[src/rtl/sum_uart_rx.sv]
// 8N1 UART receiver for the sum/latch transmitter: recovers each byte, exposes the 5-bit sum,
// and hands it off on a valid/ack handshake with overrun and framing-error reporting.
module sum_uart_rx #(
    parameter int unsigned CLKS_PER_BIT = 104
) (
    input  logic       clk_i,
    input  logic       rst_ni,
    input  logic       uart_rxd_i,
    input  logic       rx_ack_i,
    output logic [7:0] rx_data_o,
    output logic [4:0] rx_sum_o,
    output logic       rx_sum_ok_o,
    output logic       rx_valid_o,
    output logic       rx_overrun_o,
    output logic       rx_frame_err_o,
    output logic       rx_busy_o
);

    localparam int unsigned CntW = $clog2(CLKS_PER_BIT);
    localparam int unsigned Half = CLKS_PER_BIT / 2;
    localparam logic [CntW-1:0] HalfLast = CntW'(Half - 1);
    localparam logic [CntW-1:0] BitLast  = CntW'(CLKS_PER_BIT - 1);

    localparam logic [2:0] StIdle     = 3'd0;
    localparam logic [2:0] StStart    = 3'd1;
    localparam logic [2:0] StData     = 3'd2;
    localparam logic [2:0] StStop     = 3'd3;
    localparam logic [2:0] StWaitHigh = 3'd4;

    logic            sync1_q, sync2_q;
    logic            rxd_s;
    logic [2:0]      state_q, state_d;
    logic [CntW-1:0] cnt_q, cnt_d;
    logic [2:0]      idx_q, idx_d;
    logic [7:0]      shreg_q, shreg_d;
    logic [7:0]      data_q, data_d;
    logic            valid_q, valid_d;
    logic            ovr_q, ovr_d;
    logic            ferr_q, ferr_d;
    logic            byte_done;
    logic            ack_eff;

    assign rxd_s = sync2_q;

    always_comb begin
        state_d   = state_q;
        cnt_d     = cnt_q;
        idx_d     = idx_q;
        shreg_d   = shreg_q;
        ferr_d    = 1'b0;
        byte_done = 1'b0;

        case (state_q)
            StIdle: begin
                if (!rxd_s) begin
                    state_d = StStart;
                    cnt_d   = '0;
                end
            end
            StStart: begin
                // A high line at mid-start is a glitch, not a frame.
                if (cnt_q == HalfLast) begin
                    cnt_d   = '0;
                    idx_d   = '0;
                    state_d = rxd_s ? StIdle : StData;
                end else begin
                    cnt_d = cnt_q + CntW'(1);
                end
            end
            StData: begin
                if (cnt_q == BitLast) begin
                    cnt_d          = '0;
                    shreg_d[idx_q] = rxd_s;
                    if (idx_q == 3'd7) begin
                        state_d = StStop;
                    end else begin
                        idx_d = idx_q + 3'd1;
                    end
                end else begin
                    cnt_d = cnt_q + CntW'(1);
                end
            end
            StStop: begin
                if (cnt_q == BitLast) begin
                    cnt_d = '0;
                    if (rxd_s) begin
                        byte_done = 1'b1;
                        state_d   = StIdle;
                    end else begin
                        ferr_d  = 1'b1;
                        state_d = StWaitHigh;
                    end
                end else begin
                    cnt_d = cnt_q + CntW'(1);
                end
            end
            StWaitHigh: begin
                if (rxd_s) begin
                    state_d = StIdle;
                end
            end
            default: state_d = StIdle;
        endcase
    end

    // A completing byte always wins over an ack in the same cycle.
    always_comb begin
        ack_eff = rx_ack_i && valid_q;
        data_d  = data_q;
        valid_d = valid_q;
        ovr_d   = ovr_q;
        if (byte_done) begin
            data_d  = shreg_q;
            valid_d = 1'b1;
            if (ack_eff) begin
                ovr_d = 1'b0;
            end else if (valid_q) begin
                ovr_d = 1'b1;
            end
        end else if (ack_eff) begin
            valid_d = 1'b0;
            ovr_d   = 1'b0;
        end
    end

    always_ff @(posedge clk_i or negedge rst_ni) begin
        if (!rst_ni) begin
            sync1_q <= 1'b1;
            sync2_q <= 1'b1;
            state_q <= StIdle;
            cnt_q   <= '0;
            idx_q   <= '0;
            shreg_q <= '0;
            data_q  <= '0;
            valid_q <= 1'b0;
            ovr_q   <= 1'b0;
            ferr_q  <= 1'b0;
        end else begin
            sync1_q <= uart_rxd_i;
            sync2_q <= sync1_q;
            state_q <= state_d;
            cnt_q   <= cnt_d;
            idx_q   <= idx_d;
            shreg_q <= shreg_d;
            data_q  <= data_d;
            valid_q <= valid_d;
            ovr_q   <= ovr_d;
            ferr_q  <= ferr_d;
        end
    end

    assign rx_data_o      = data_q;
    assign rx_sum_o       = data_q[4:0];
    assign rx_sum_ok_o    = (data_q[7:5] == 3'b000);
    assign rx_valid_o     = valid_q;
    assign rx_overrun_o   = ovr_q;
    assign rx_frame_err_o = ferr_q;
    assign rx_busy_o      = (state_q != StIdle);

endmodule
[config.mk]
export PLATFORM = ihp-sg13g2
export DESIGN_NAME = sum_uart_rx
export DESIGN_NICKNAME = d
export VERILOG_FILES = /design/src/rtl/sum_uart_rx.sv
export SDC_FILE = /design/constraint.sdc
export NUM_CORES = 1
export LEC_CHECK = 0
export BUFFER_PORTS_ARGS = -buffer_cell sg13g2_buf_2
export CORE_MARGIN = 20
export CORE_UTILIZATION = 60
export DETAILED_ROUTE_END_ITERATION = 10
export GPL_ROUTABILITY_DRIVEN = 0
export GPL_TIMING_DRIVEN = 0
export PLACE_DENSITY = 0.83
export SLEW_MARGIN = 25
export SYNTH_ARGS = -nofsm -noshare
export SYNTH_HDL_FRONTEND = slang
export SYNTH_SLANG_ARGS = --single-unit
[constraint.sdc]
create_clock -name clk_i -period 2.1 [get_ports clk_i]
set_input_delay 0.42 -clock clk_i [delete_from_list [all_inputs] [get_ports clk_i]]
set_output_delay 0.42 -clock clk_i [all_outputs]
set_load 0.005 [all_outputs]
-- Yosys cells after proc, flatten, opt, wreduce, memory -nomap -nowiden
Cells that the tools add are included.
- bits in registers: 34
- latch bits: 0
- memory bits (writable): 0
- bits in read-only memories: 0
- input port bits: 4
- word-level logic and storage cells: 74
- memories kept: 0
- $add $sub $neg: 2
- multiply operators: 0
- divide/modulo/power cells: 0
- magnitude comparators: 2
- eq/ne operators: 14
- shifts and indexed selects: 0
- muxes and demuxes: 31
- bitwise operators: 0
- reductions and logical operators: 15
- operators with widths (kind ; number):
    3-bit two-way mux ; 10
    7-bit two-way mux ; 3
    7-bit case mux with 3 select lines ; 1
    3-bit case mux with 5 select lines ; 1
    2-bit != test (second input constant) ; 7
    1-bit two-way mux ; 12
    8-bit bitwise mux ; 1
    7-bit by 1-bit adder with 7-bit output (second input constant) ; 1
    7-bit by 6-bit equality test with 1-bit output (second input constant) ; 1
    7-bit equality test (second input constant) ; 1
    3-bit by 2-bit equality test with 1-bit output (second input constant) ; 2
    3-bit equality test (second input constant) ; 2
    3-bit logical NOT ; 2
    3-bit case mux with 2 select lines ; 1
    2-bit AND reduction ; 3
    6-bit AND reduction ; 1
    2-bit nonzero test ; 3
    3-bit nonzero test ; 2
    3-bit by 4-bit less-than comparator with 1-bit output (second input constant) ; 1
    4-bit AND reduction ; 1
    3-bit by 1-bit adder with 3-bit output (second input constant) ; 1
    1-bit demux with 3-bit select ; 1
    3-bit by 1-bit equality test with 1-bit output (second input constant) ; 1
    3-bit by 1-bit >= comparator with 1-bit output (second input constant) ; 1
    3 further kinds ; 4

-- Logic depth before layout (Yosys ltp)
Gate-level depths: netlist of run 1.
- depth after elaboration: 5
- gate-level depth with buffers: 6
- mapped depth without buffers: 5

-- Worst setup path after synthesis of run 1
No wires, ideal clock.
- path type: flip-flop to flip-flop
- start: register cnt_q[3]
- end: register shreg_q[1]
- library setup time: 0.122 ns
- arrival: 1.134 ns
- path slack: 0.843 ns
- cell stages (with the launch flop): 6
- path buffers: 0
- cells stage by stage: dfrbpq_1 nand2b_2 nor4_2 nand3_1 nor3_2 mux2_1
- word-level cells in the longest chain between the ends: 2
- ends and longest elaborated chain (element ; RTL line ; RTL):
    start, declared ; 33 ; logic [CntW-1:0] cnt_q, cnt_d;
    start signal, assigned ; 142 ; cnt_q <= cnt_d;
    7-bit equality test ; 71 ; if (cnt_q == BitLast) begin
    2-bit AND reduction (no line) ; -- ;
    end signal, assigned ; 144 ; shreg_q <= shreg_d;
    end, declared ; 35 ; logic [7:0] shreg_q, shreg_d;
Every way passes these cells.
A chain may end at the register's enable or synchronous reset.

-- Worst setup path in the final report of run 1
- start: register cnt_q[2]
- end: register ovr_q, in the netlist rx_overrun_o
- word-level cells in the longest chain between the ends: 5
- elaborated cells on any way between the ends: 6
- those cells by class: eq/ne: 1; mux: 3; reduce/logical: 2
- ends and longest elaborated chain (element ; RTL line ; RTL):
    7-bit equality test * ; 84 ; if (cnt_q == BitLast) begin
    1-bit two-way mux * ; 84 ;
    1-bit two-way mux * ; 53 ; case (state_q)
    2-bit nonzero test (no line) ; -- ;
    2-bit AND reduction (no line) ; -- ;
    end signal, assigned ; 147 ; ovr_q <= ovr_d;
    end, declared ; 38 ; logic ovr_q, ovr_d;
Every way passes the cells marked *; elsewhere a longest branch is shown, timed or not.

==> summary.txt, run 1 <==
Min path
  • Worst hold path type: reg -> reg

GRT
  • GRT Util Overall: 0.05783
  • First-pass GRT wire length: 7.869 mm
  • Vias in the first global route: 1286
  • GRT overflow: 0
  • Initial antenna violation count: 0
  • Gr busiest metal: Metal2
  • Metal2 usage: 0.1461
  • Metal3 global-route usage: 0.09107
  • GRT Metal4 Usage: 0.001185
  • Largest net degree at the start of global routing: 9

Yosys
  • Post-Syn Nets: 156
  • Post-synth top cells: dfrbpq_1, nor2_1, mux2_1, nand2_1
  • Sequential-to-total area share from yosys stat: 0.5727
  • Area share of the largest cell type after synthesis: 0.5727
  • Area leader, netlist: dfrbpq_1
  • Yosys cell types: 29
  • Post-Syn Instances: 152
  • Syn avg cell area: 19.13 um2
  • Main synth FF type: dfrbpq_1
  • Yosys reg bits: 34
  • Mapped Area: 2908 um2
  • Synth warn: 1
  • Most area-consuming cells after synthesis: dfrbpq_1, mux2_1, nor2_1
  • Most frequent cell after synthesis: dfrbpq_1

Layout
  • Diode count: 0
  • Final cell count without fillers: 198
  • Post-route cell area: 3286 um2
  • Sequential Area: 1666 um2
  • Share of layout cells above drive strength 1: 0.1869
  • FILL cells: 198
  • Area taken by multi-input logic gates: 1132 um2
  • Nets: 198
  • Post-layout util: 0.7398
  • Area growth from synthesis to layout: 12.98%

Timing
  • Final hold vios: 0
  • Unrepaired setup endpoints after global routing: no
  • Worst Max-Slew Pin Slew: 0.2997 ns
  • Pins over their fanout limit: 0
  • Worst hold slack: 0.2046 ns
  • Clk_skew: 0.01604 ns
  • Setup violators final: 0
  • Total negative setup slack: 0 ns
  • Worst rel slew slack: 0.8805
  • Achievable Freq: 640.4 MHz
  • Final WS setup: 0.5384 ns
  • Tmin final: 1.562 ns
  • Count of final max-slew check failures: 0
  • Crit share post-route: 0.7436

Floorplanning
  • I/O pin count: 22
  • Chip Height: 109.6 um
  • Core Footprint: 4442 um2
  • Initial Utilization: 0.6548
  • Tap Cells: 0
  • Num rows: 17
  • DIE AREA: 12020 um2
  • Die X: 109.6 um

Power and ir drop
  • Leakage: 89.03 nW
  • Power Dens Cells: 412.2 nW/um2
  • VDD IR-drop max: 0.002756 V
  • Power Total: 1.354 mW

Critical path
  • Worst R2R Setup Slack: 0.54 ns
  • Arrival time worst endpoint: 1.65 ns
  • Reg2reg end: rx_overrun_o
  • Setup CP Type: reg -> reg
  • Worst setup path start: cnt_q[2]
  • CP Capture Point: rx_overrun_o
  • WP data required: 2.19 ns
  • Worst Setup End Kind: flip-flop
  • Reg2reg start: cnt_q[2]
  • Worst Reg2Reg Path Length in Cells: 8
  • Critical path peak fanout: 8
  • Startpoint Class: flip-flop

Placement
  • Placement Setup Slack: 0.6146 ns
  • Placed cell count: 183
  • Final HPWL DP: 3.713 mm
  • IO buf count: 21
  • Post-DP Area: 3172 um2

Run
  • Max cap viols: 0

Route
  • Via density: 6.389
  • Drt wl/cell: 24.09 um
  • Via count: 1265
  • Starting DRT DRC Count: 150
  • DR pass1 iterations: 4
  • Remaining antenna violation count after routing: 0
  • # DRC: 0
  • Detailed Route WL: 4.770 mm

Outcome
  • Status: complete, no violations

Clock tree
  • Bufs on Longest Clock Path: 2
  • Worst-Skew Late Latency: 0.23 ns
  • Postcts setup bufs: 0
  • Cts bufs inserted: 9
  • CTS tree: done
  • Hold_buf cts: 0
  • Worst-path clk slew: 0.06 ns
  • Clk sinks: 34
  • H-tree depth: 3
  • Post-CTS Resized: 0
  • Root Buffer: buf_2
-- how the worst min path moves through the flow --
| stage | start | end | depth (start not counted) |
|---|---|---|---|
| 6_report | sync1_q | rxd_s | 0 |
| 5_1_grt | sync1_q | rxd_s | 0 |
| 4_1_cts | sync1_q | rxd_s | 0 |
| 3_5_place_dp | sync1_q | rxd_s | 0 |
| 3_3_place_gp | sync1_q | rxd_s | 0 |
| 2_1_floorplan | sync1_q | rxd_s | 0 |
-- flip-flops by register name, indices dropped and copies added, names as in the netlist --
register,cells
rx_data_o,8
shreg_q,8
rxd_s,1
state_q,3
rx_valid_o,1
rx_overrun_o,1
rx_frame_err_o,1
cnt_q,7
idx_q,3
sync1_q,1
-- worst max-delay path, cell delays in order, from the launching register on --
cell,delay [ns]
dfrbpq_1,0.25
nand3b_1,0.19
nor4_2,0.15
buf_1,0.21
nand3_1,0.11
buf_2,0.11
buf_1,0.18
or2_1,0.15
a22oi_1,0.07
-- power by group --
part	total [mW]	switching, mW	internal, mW
clock network	0.244	0.151	0.0931
logic	0.131	0.0718	0.0596
registers	0.979	0.0399	0.939
total	1.35	0.262	1.09
-- placed cells by master (no fill, tap or decap), drive strengths merged, types with 2 or more instances in the layout --
master | Yosys | routed
nand2 | 9 | 9
a21oi | 5 | 5
or2 | 3 | 3
nor2 | 19 | 19
a22oi | 2 | 2
a221oi | 2 | 2
o21ai | 7 | 7
mux2 | 17 | 17
buf | 9 | 49
xor2 | 3 | 3
inv | 8 | 14
nor3 | 9 | 9
dfrbpq | 34 | 34
nand2b | 4 | 4
nor4 | 3 | 3
xnor2 | 2 | 2
nand3b | 4 | 4
nand3 | 7 | 7
-- layout make-up --
class / instances / share of cell area
Sequential cell: 34 / 0.5069
Buffer: 9 / 0.02043
Timing Repair Buffer: 31 / 0.08007
Multi-Input combinational cell: 101 / 0.3446
Clock buffer: 9 / 0.02485
Inverter: 8 / 0.01325
Clock inverter: 6 / 0.009939
-- kinds of logic after synthesis --
kind of cell / share of synthesized area
AO/OA/AOI/OAI: 0.05924
XOR/XNOR: 0.02495
buffers and inverters: 0.03805
flip-flops: 0.5727
multiplexers: 0.1061
AND/OR/NAND/NOR: 0.1990
-- per-layer routing --
metal | share of wire | up-vias | wire (um)
Metal1 | - | 635 | -
Metal2 | 0.51 | 580 | 2421
Metal3 | 0.44 | 50 | 2095
Metal4 | 0.053 | 0 | 254
Metal5 | 0 | - | 0
(Power assumes the default switching activity.)
==> run 2: changes to the inputs <==
- CORE_UTILIZATION: 60 -> 51
- PLACE_DENSITY: 0.83 -> 0.75
- clock period: 2.1 -> 1.4 ns (I/O delays scaled with it)
==> run 2 against run 1 <==
Compared with the run above:
- combinational power rose by 76%
- critical endpoint is now shreg_q[0]
- count of clock-buffer cells in the layout did not move
- critical path type unchanged
- largest cell class unchanged
- clock power rose by 95%
- sequential power rose by 50%
==> summary.txt, run 2 (same netlist as run 1, synthesis figures left out) <==
Placement
  • Final HPWL DP: 3.610 mm (-2.8%)
  • Placement Setup Slack: -0.1198 ns (-0.7343 ns)
  • Placed cell count: 183 (unchanged)
  • IO buf count: 21 (unchanged)
  • Post-DP Area: 3172 um2 (unchanged)

Route
  • Metal2 wire length: 2.619 mm (+8.2%)
  • Drt wl/cell: 23.56 um (-2.2%)
  • Metal4 routed wirelength: 175 um (-31%)
  • # DRC: 0 (unchanged)
  • Remaining antenna violation count after routing: 0 (unchanged)
  • Starting DRT DRC Count: 124 (-17%)
  • DR pass1 iterations: 4 (unchanged)
  • Via density: 6.133 (-4.0%)
  • Metal3 wire length: 2.152 mm (+2.7%)
  • Detailed Route WL: 4.947 mm (+3.7%)
  • Via count: 1288 (+1.8%)

Timing
  • Tmin final: 1.326 ns (-0.2352 ns)
  • Final hold vios: 0 (unchanged)
  • Pins over their fanout limit: 0 (unchanged)
  • Worst Max-Slew Pin Slew: 0.3035 ns (+0.003720 ns)
  • Achievable Freq: 753.9 MHz (+18%)
  • Worst hold slack: 0.1657 ns (-0.03882 ns)
  • Count of final max-slew check failures: 0 (unchanged)
  • Setup violators final: 0 (unchanged)
  • Clk_skew: 0.005630 ns (-0.01041 ns)
  • Worst rel slew slack: 0.8790 (-0.001483)
  • Crit share post-route: 0.9474 (+0.2038)
  • Final WS setup: 0.07363 ns (-0.4648 ns)
  • Total negative setup slack: 0 ns (unchanged)

Layout
  • Nets: 210 (+6.1%)
  • Share of layout cells above drive strength 1: 0.2095 (+0.02266)
  • Area growth from synthesis to layout: 19.15%
  • Most common cell after layout, fill and taps aside: dfrbpq_1
  • Diode count: 0 (unchanged)
  • FILL cells: 260 (+31%)
  • Area taken by multi-input logic gates: 1132 um2 (unchanged)
  • Commonest cells after routing, fill and taps aside: dfrbpq_1, buf_1, buf_2
  • Sequential Area: 1671 um2 (+0.33%)
  • Final cell count without fillers: 210 (+6.1%)
  • Post-route cell area: 3466 um2 (+5.5%)
  • Post-layout util: 0.6444 (-0.09539)

Floorplanning
  • DIE AREA: 13340 um2 (+11%)
  • Die X: 115.5 um (+5.4%)
  • Initial Utilization: 0.5408 (-0.1140)
  • I/O pin count: 22 (unchanged)
  • Chip Height: 115.5 um (+5.4%)
  • Core Footprint: 5378 um2 (+21%)
  • Tap Cells: 0 (unchanged)
  • Num rows: 19 (+2)

GRT
  • First-pass GRT wire length: 7.963 mm (+1.2%)
  • GRT overflow: 0 (unchanged)
  • GRT Util Overall: 0.05334 (-0.004493)
  • Initial antenna violation count: 0 (unchanged)
  • Vias in the first global route: 1305 (+1.5%)
  • Largest net degree at the start of global routing: 9 (unchanged)

Critical path
  • CP max-delay cell: dfrbpq_2
  • Setup CP Type: reg -> reg
  • Worst Setup End Kind: flip-flop
  • Arrival time worst endpoint: 1.43 ns (-0.22 ns)
  • Crit-path max cell delay: 0.20 ns (-0.05 ns)
  • Worst Reg2Reg Path Length in Cells: 7 (-1)
  • CP bufs+invs: 2 (-1)
  • Stages on the worst setup path: 7 (-1)
  • Startpoint Class: flip-flop
  • Critical path peak fanout: 7 (-1)
  • Crit-path cells: nand3b_1 -> nor4_2 -> buf_4 -> nand3b_1 -> buf_4 -> nor3_2 -> mux2_1
  • WP data required: 1.50 ns (-0.69 ns)
  • Crit-path leading delay family: simple AND/OR/NAND/NOR gates

Clock tree
  • Bufs on Longest Clock Path: 2 (unchanged)
  • CTS tree: done
  • Hold_buf cts: 0 (unchanged)
  • Root Buffer: buf_4
  • Worst-path clk slew: 0.04 ns (-0.02 ns)
  • Worst-Skew Late Latency: 0.22 ns (about the same)
  • H-tree depth: 3 (unchanged)
  • Clk sinks: 34 (unchanged)
  • Cts bufs inserted: 9 (unchanged)

Min path
  • Hold path depth: 2 (+2)
  • Worst hold path type: in -> reg

Power and ir drop
  • Leakage: 139.0 nW (+56%)
  • VDD IR-drop max: 0.002936 V (+6.5%)
  • Internal: 1.772 mW (+62%)
  • Sequential Power Share: 0.675 (-0.048)
  • Switch Pwr: 0.4014 mW (+53%)
  • Logic pwr share: 0.106 (+0.009)
  • Net Sw Frac: 0.1847 (-0.008998)
  • Power Total: 2.174 mW (+60%)
  • Clk pwr share: 0.219 (+0.039)
  • Power Dens Cells: 627.2 nW/um2 (+52%)

Run
  • Max cap viols: 0 (unchanged)

Outcome
  • Status: complete, no violations
run 2: changes by cell type in the layout (fill, tap and decap cells not counted):
cell      change
buf_2         -9
buf_8         +1
buf_4        +12
dfrbpq_2      +3
dfrbpq_1      -3
buf_1         +8
run 2: area by class of cell:
cell class | instances | share of cell area
plain buffers | 9 | 0.01937
clock buffers | 9 | 0.03770
clock inverters | 6 | 0.009424
inverters | 8 | 0.01257
multi-input cells | 101 | 0.3267
flip-flops and latches | 34 | 0.4822
repair buffers | 43 | 0.1120
run 2: power groups by stage:
| stage | logic, mW | registers [mW] | clock network, mW |
|---|---|---|---|
| global placement | 0.178 | 1.48 | 0 |
| floorplan | 0.144 | 1.47 | 0 |
| detailed placement | 0.196 | 1.49 | 0 |
| global route | 0.260 | 1.48 | 0.532 |
| CTS | 0.198 | 1.48 | 0.486 |
| finish | 0.231 | 1.47 | 0.475 |
run 2: path summary, 6_finish.rpt:
check | start | endpoint | slack (ns)
worst min-delay path | uart_rxd_i | sync1_q | 0.17
min in group asynchronous | rst_ni | shreg_q[2] | 0.48
worst min register to register | sync1_q | rxd_s | 0.20
worst max register to register | cnt_q[6] | shreg_q[0] | 0.07
max in group asynchronous | rst_ni | shreg_q[1] | 0.63
worst max-delay path | cnt_q[6] | shreg_q[0] | 0.07
run 2: repair_timing:
| action | CTS | global route |
|---|---|---|
| setup buffers | 1 | 11 |
| pin swaps | 2 | 2 |
| cloned | 0 | 0 |
| setup endpoints to repair | 16 | 15 |
| gates resized for setup | 3 | 5 |
run 2: metal layers:
layer / GRT usage / share of wire
Metal2: 0.1359 / 0.53
Metal3: 0.08399 / 0.44
Metal5: 0 / 0
Metal4: 0 / 0.035
==> run 3: changes to the inputs <==
- CORE_ASPECT_RATIO: default -> 0.9
==> run 3 against run 2 <==
Compared with the run above:
- total power fell by 0.92%
- critical endpoint is now rx_overrun_o
- largest cell class unchanged
- clock skew about the same
- critical path type unchanged
- global-route usage shrank 0.22 points
- largest power group unchanged
==> summary.txt, run 3 (same netlist as run 1, synthesis figures left out) <==
Route
  • Detailed Route WL: 4.751 mm (-4.0%)
  • Via density: 5.966 (-2.7%)
  • Starting DRT DRC Count: 87 (-30%)
  • Via count: 1229 (-4.6%)
  • Drt wl/cell: 23.06 um (-2.1%)
  • DR pass1 iterations: 4 (unchanged)
  • # DRC: 0 (unchanged)
  • Remaining antenna violation count after routing: 0 (unchanged)

Floorplanning
  • Chip Height: 111.6 um (-3.4%)
  • DIE AREA: 13350 um2 (about the same)
  • Core Footprint: 5389 um2 (+0.20%)
  • Initial Utilization: 0.5397 (-0.001093)
  • Die X: 119.6 um (+3.5%)
  • Num rows: 18 (-1)
  • I/O pin count: 22 (unchanged)
  • Tap Cells: 0 (unchanged)

Min path
  • Worst hold path type: in -> reg
  • Hold path start: uart_rxd_i
  • Worst Hold Path EP: sync1_q
  • Hold path depth: 2 (unchanged)

Clock tree
  • CTS tree: done
  • H-tree depth: 3 (unchanged)
  • Worst-path clk slew: 0.04 ns (about the same)
  • Cts bufs inserted: 9 (unchanged)
  • Root Buffer: buf_4
  • Clk sinks: 34 (unchanged)
  • Bufs on Longest Clock Path: 2 (unchanged)
  • Worst-Skew Late Latency: 0.21 ns (about the same)

Timing
  • Clk_skew: 0.005441 ns (-0.0001886 ns)
  • Worst Max-Slew Pin Slew: 0.2967 ns (-0.006733 ns)
  • Pins over their fanout limit: 0 (unchanged)
  • Worst rel slew slack: 0.8817 (+0.002685)
  • Final WS setup: 0.08026 ns (+0.006630 ns)
  • Count of final max-slew check failures: 0 (unchanged)
  • Tmin final: 1.320 ns (-0.006630 ns)
  • Achievable Freq: 757.7 MHz (+0.50%)
  • Crit share post-route: 0.9427 (-0.004736)
  • Final hold vios: 0 (unchanged)
  • Setup violators final: 0 (unchanged)

Power and ir drop
  • Leakage: 140.8 nW (+1.3%)
  • Logic pwr share: 0.090 (-0.016)
  • Switch Pwr: 0.3930 mW (-2.1%)
  • Net Sw Frac: 0.1825 (-0.002179)
  • Internal: 1.761 mW (-0.65%)
  • VDD IR-drop max: 0.006720 V (+130%)
  • Clk pwr share: 0.222 (+0.003)
  • Power Dens Cells: 627.1 nW/um2 (about the same)
  • Sequential Power Share: 0.687 (+0.012)

Layout
  • FILL cells: 268 (+3.1%)
  • Sequential Area: 1669 um2 (-0.11%)
  • Diode count: 0 (unchanged)
  • Most common cell after layout, fill and taps aside: dfrbpq_1
  • Area growth from synthesis to layout: 18.09%
  • Area taken by multi-input logic gates: 1136 um2 (+0.32%)
  • Post-layout util: 0.6374 (-0.007025)
  • Nets: 206 (-1.9%)
  • Commonest cells after routing, fill and taps aside: dfrbpq_1, buf_2, buf_1
  • Share of layout cells above drive strength 1: 0.2184 (+0.008923)

GRT
  • GRT overflow: 0 (unchanged)
  • Vias in the first global route: 1267 (-2.9%)
  • First-pass GRT wire length: 7.480 mm (-6.1%)
  • Largest net degree at the start of global routing: 9 (unchanged)
  • GRT Util Overall: 0.05110 (-0.002239)
  • Initial antenna violation count: 0 (unchanged)

Critical path
  • Worst Reg2Reg Path Length in Cells: 8 (+1)
  • Worst Setup End Kind: flip-flop
  • Critical path peak fanout: 8 (+1)
  • Reg2reg start: cnt_q[4]
  • Worst R2R Setup Slack: 0.08 ns (about the same)
  • Startpoint Class: flip-flop
  • Reg2reg end: rx_overrun_o
  • Setup CP Type: reg -> reg
  • Arrival time worst endpoint: 1.41 ns (-0.02 ns)
  • WP data required: 1.49 ns (about the same)

Placement
  • Final HPWL DP: 3.557 mm (-1.5%)
  • IO buf count: 21 (unchanged)
  • Placement Setup Slack: -0.08492 ns (+0.03485 ns)

Outcome
  • Status: complete, no violations

Run
  • Max cap viols: 0 (unchanged)
-- run 3: cell count changes in the layout (fill, tap and decap cells not counted) --
cell	delta
dfrbpq_1	+1
inv_1	-1
nand2_2	+1
buf_4	-1
buf_1	-4
nand2_1	-1
inv_2	+1
buf_2	+1
dfrbpq_2	-1
-- run 3: metal layers --
layer   vias to the layer above  GRT usage  wire (um)
Metal2                      540     0.1283       2436
Metal4                        2          0        139
Metal1                      654          -          -
Metal3                       33    0.08191       2166
Metal5                        -          0          9
-- run 3: layout make-up --
class	count	share of cell area
clock inverter	6	0.009509
timing repair buffer	39	0.1030
clock buffer	9	0.03803
inverter	8	0.01321
sequential	34	0.4860
multi-input combinational	101	0.3307
buffer	9	0.01955
-- run 3: how the worst max path moves through the flow --
stage	from	slack [ns]	depth (start not counted)	to
after floorplan	cnt_q[3]	0.14	5	shreg_q[1]
after global placement	cnt_q[2]	-0.07	5	shreg_q[3]
after detailed placement	cnt_q[2]	-0.08	8	rx_overrun_o
after CTS	cnt_q[2]	0.001	6	shreg_q[5]
after global routing	cnt_q[2]	-0.01	8	rx_overrun_o
final	cnt_q[4]	0.08	8	rx_overrun_o
-- run 3: per-stage QoR --
step	std cells	cell area, um2	setup TNS [ns]	hold WS [ns]	power [mW]
detailed placement	184	3179	-0.4955	0.1913	1.679
global placement	173	3099	-0.4045	0.1877	1.663
floorplan	152	2908	0	0.1836	1.618
global route	206	3435	-0.009992	0.1473	2.237
CTS	199	3346	0	0.1597	2.157
finish	206	3435	0	0.1678	2.154
-- run 3: critical path: stages (launching register included) --
cell,delay (ns)
dfrbpq_2,0.21
nand3b_1,0.17
nor4_2,0.18
buf_2,0.16
nand3_1,0.09
buf_2,0.12
buf_8,0.10
or2_1,0.11
a22oi_1,0.07
-- run 3: power by group through the flow --
stage,Combinational (mW),Sequential [mW],Clock [mW]
final,0.194,1.48,0.479
after global routing,0.220,1.49,0.529
after CTS,0.193,1.47,0.493
after detailed placement,0.190,1.49,0
after global placement,0.179,1.48,0
after floorplan,0.144,1.47,0
-- run 3: repair_timing --
action,in CTS,in global routing
setup buffers,0,7
pin swaps,1,2
hold buffers,0,0
resized for setup,2,6
setup endpoints to repair,15,16
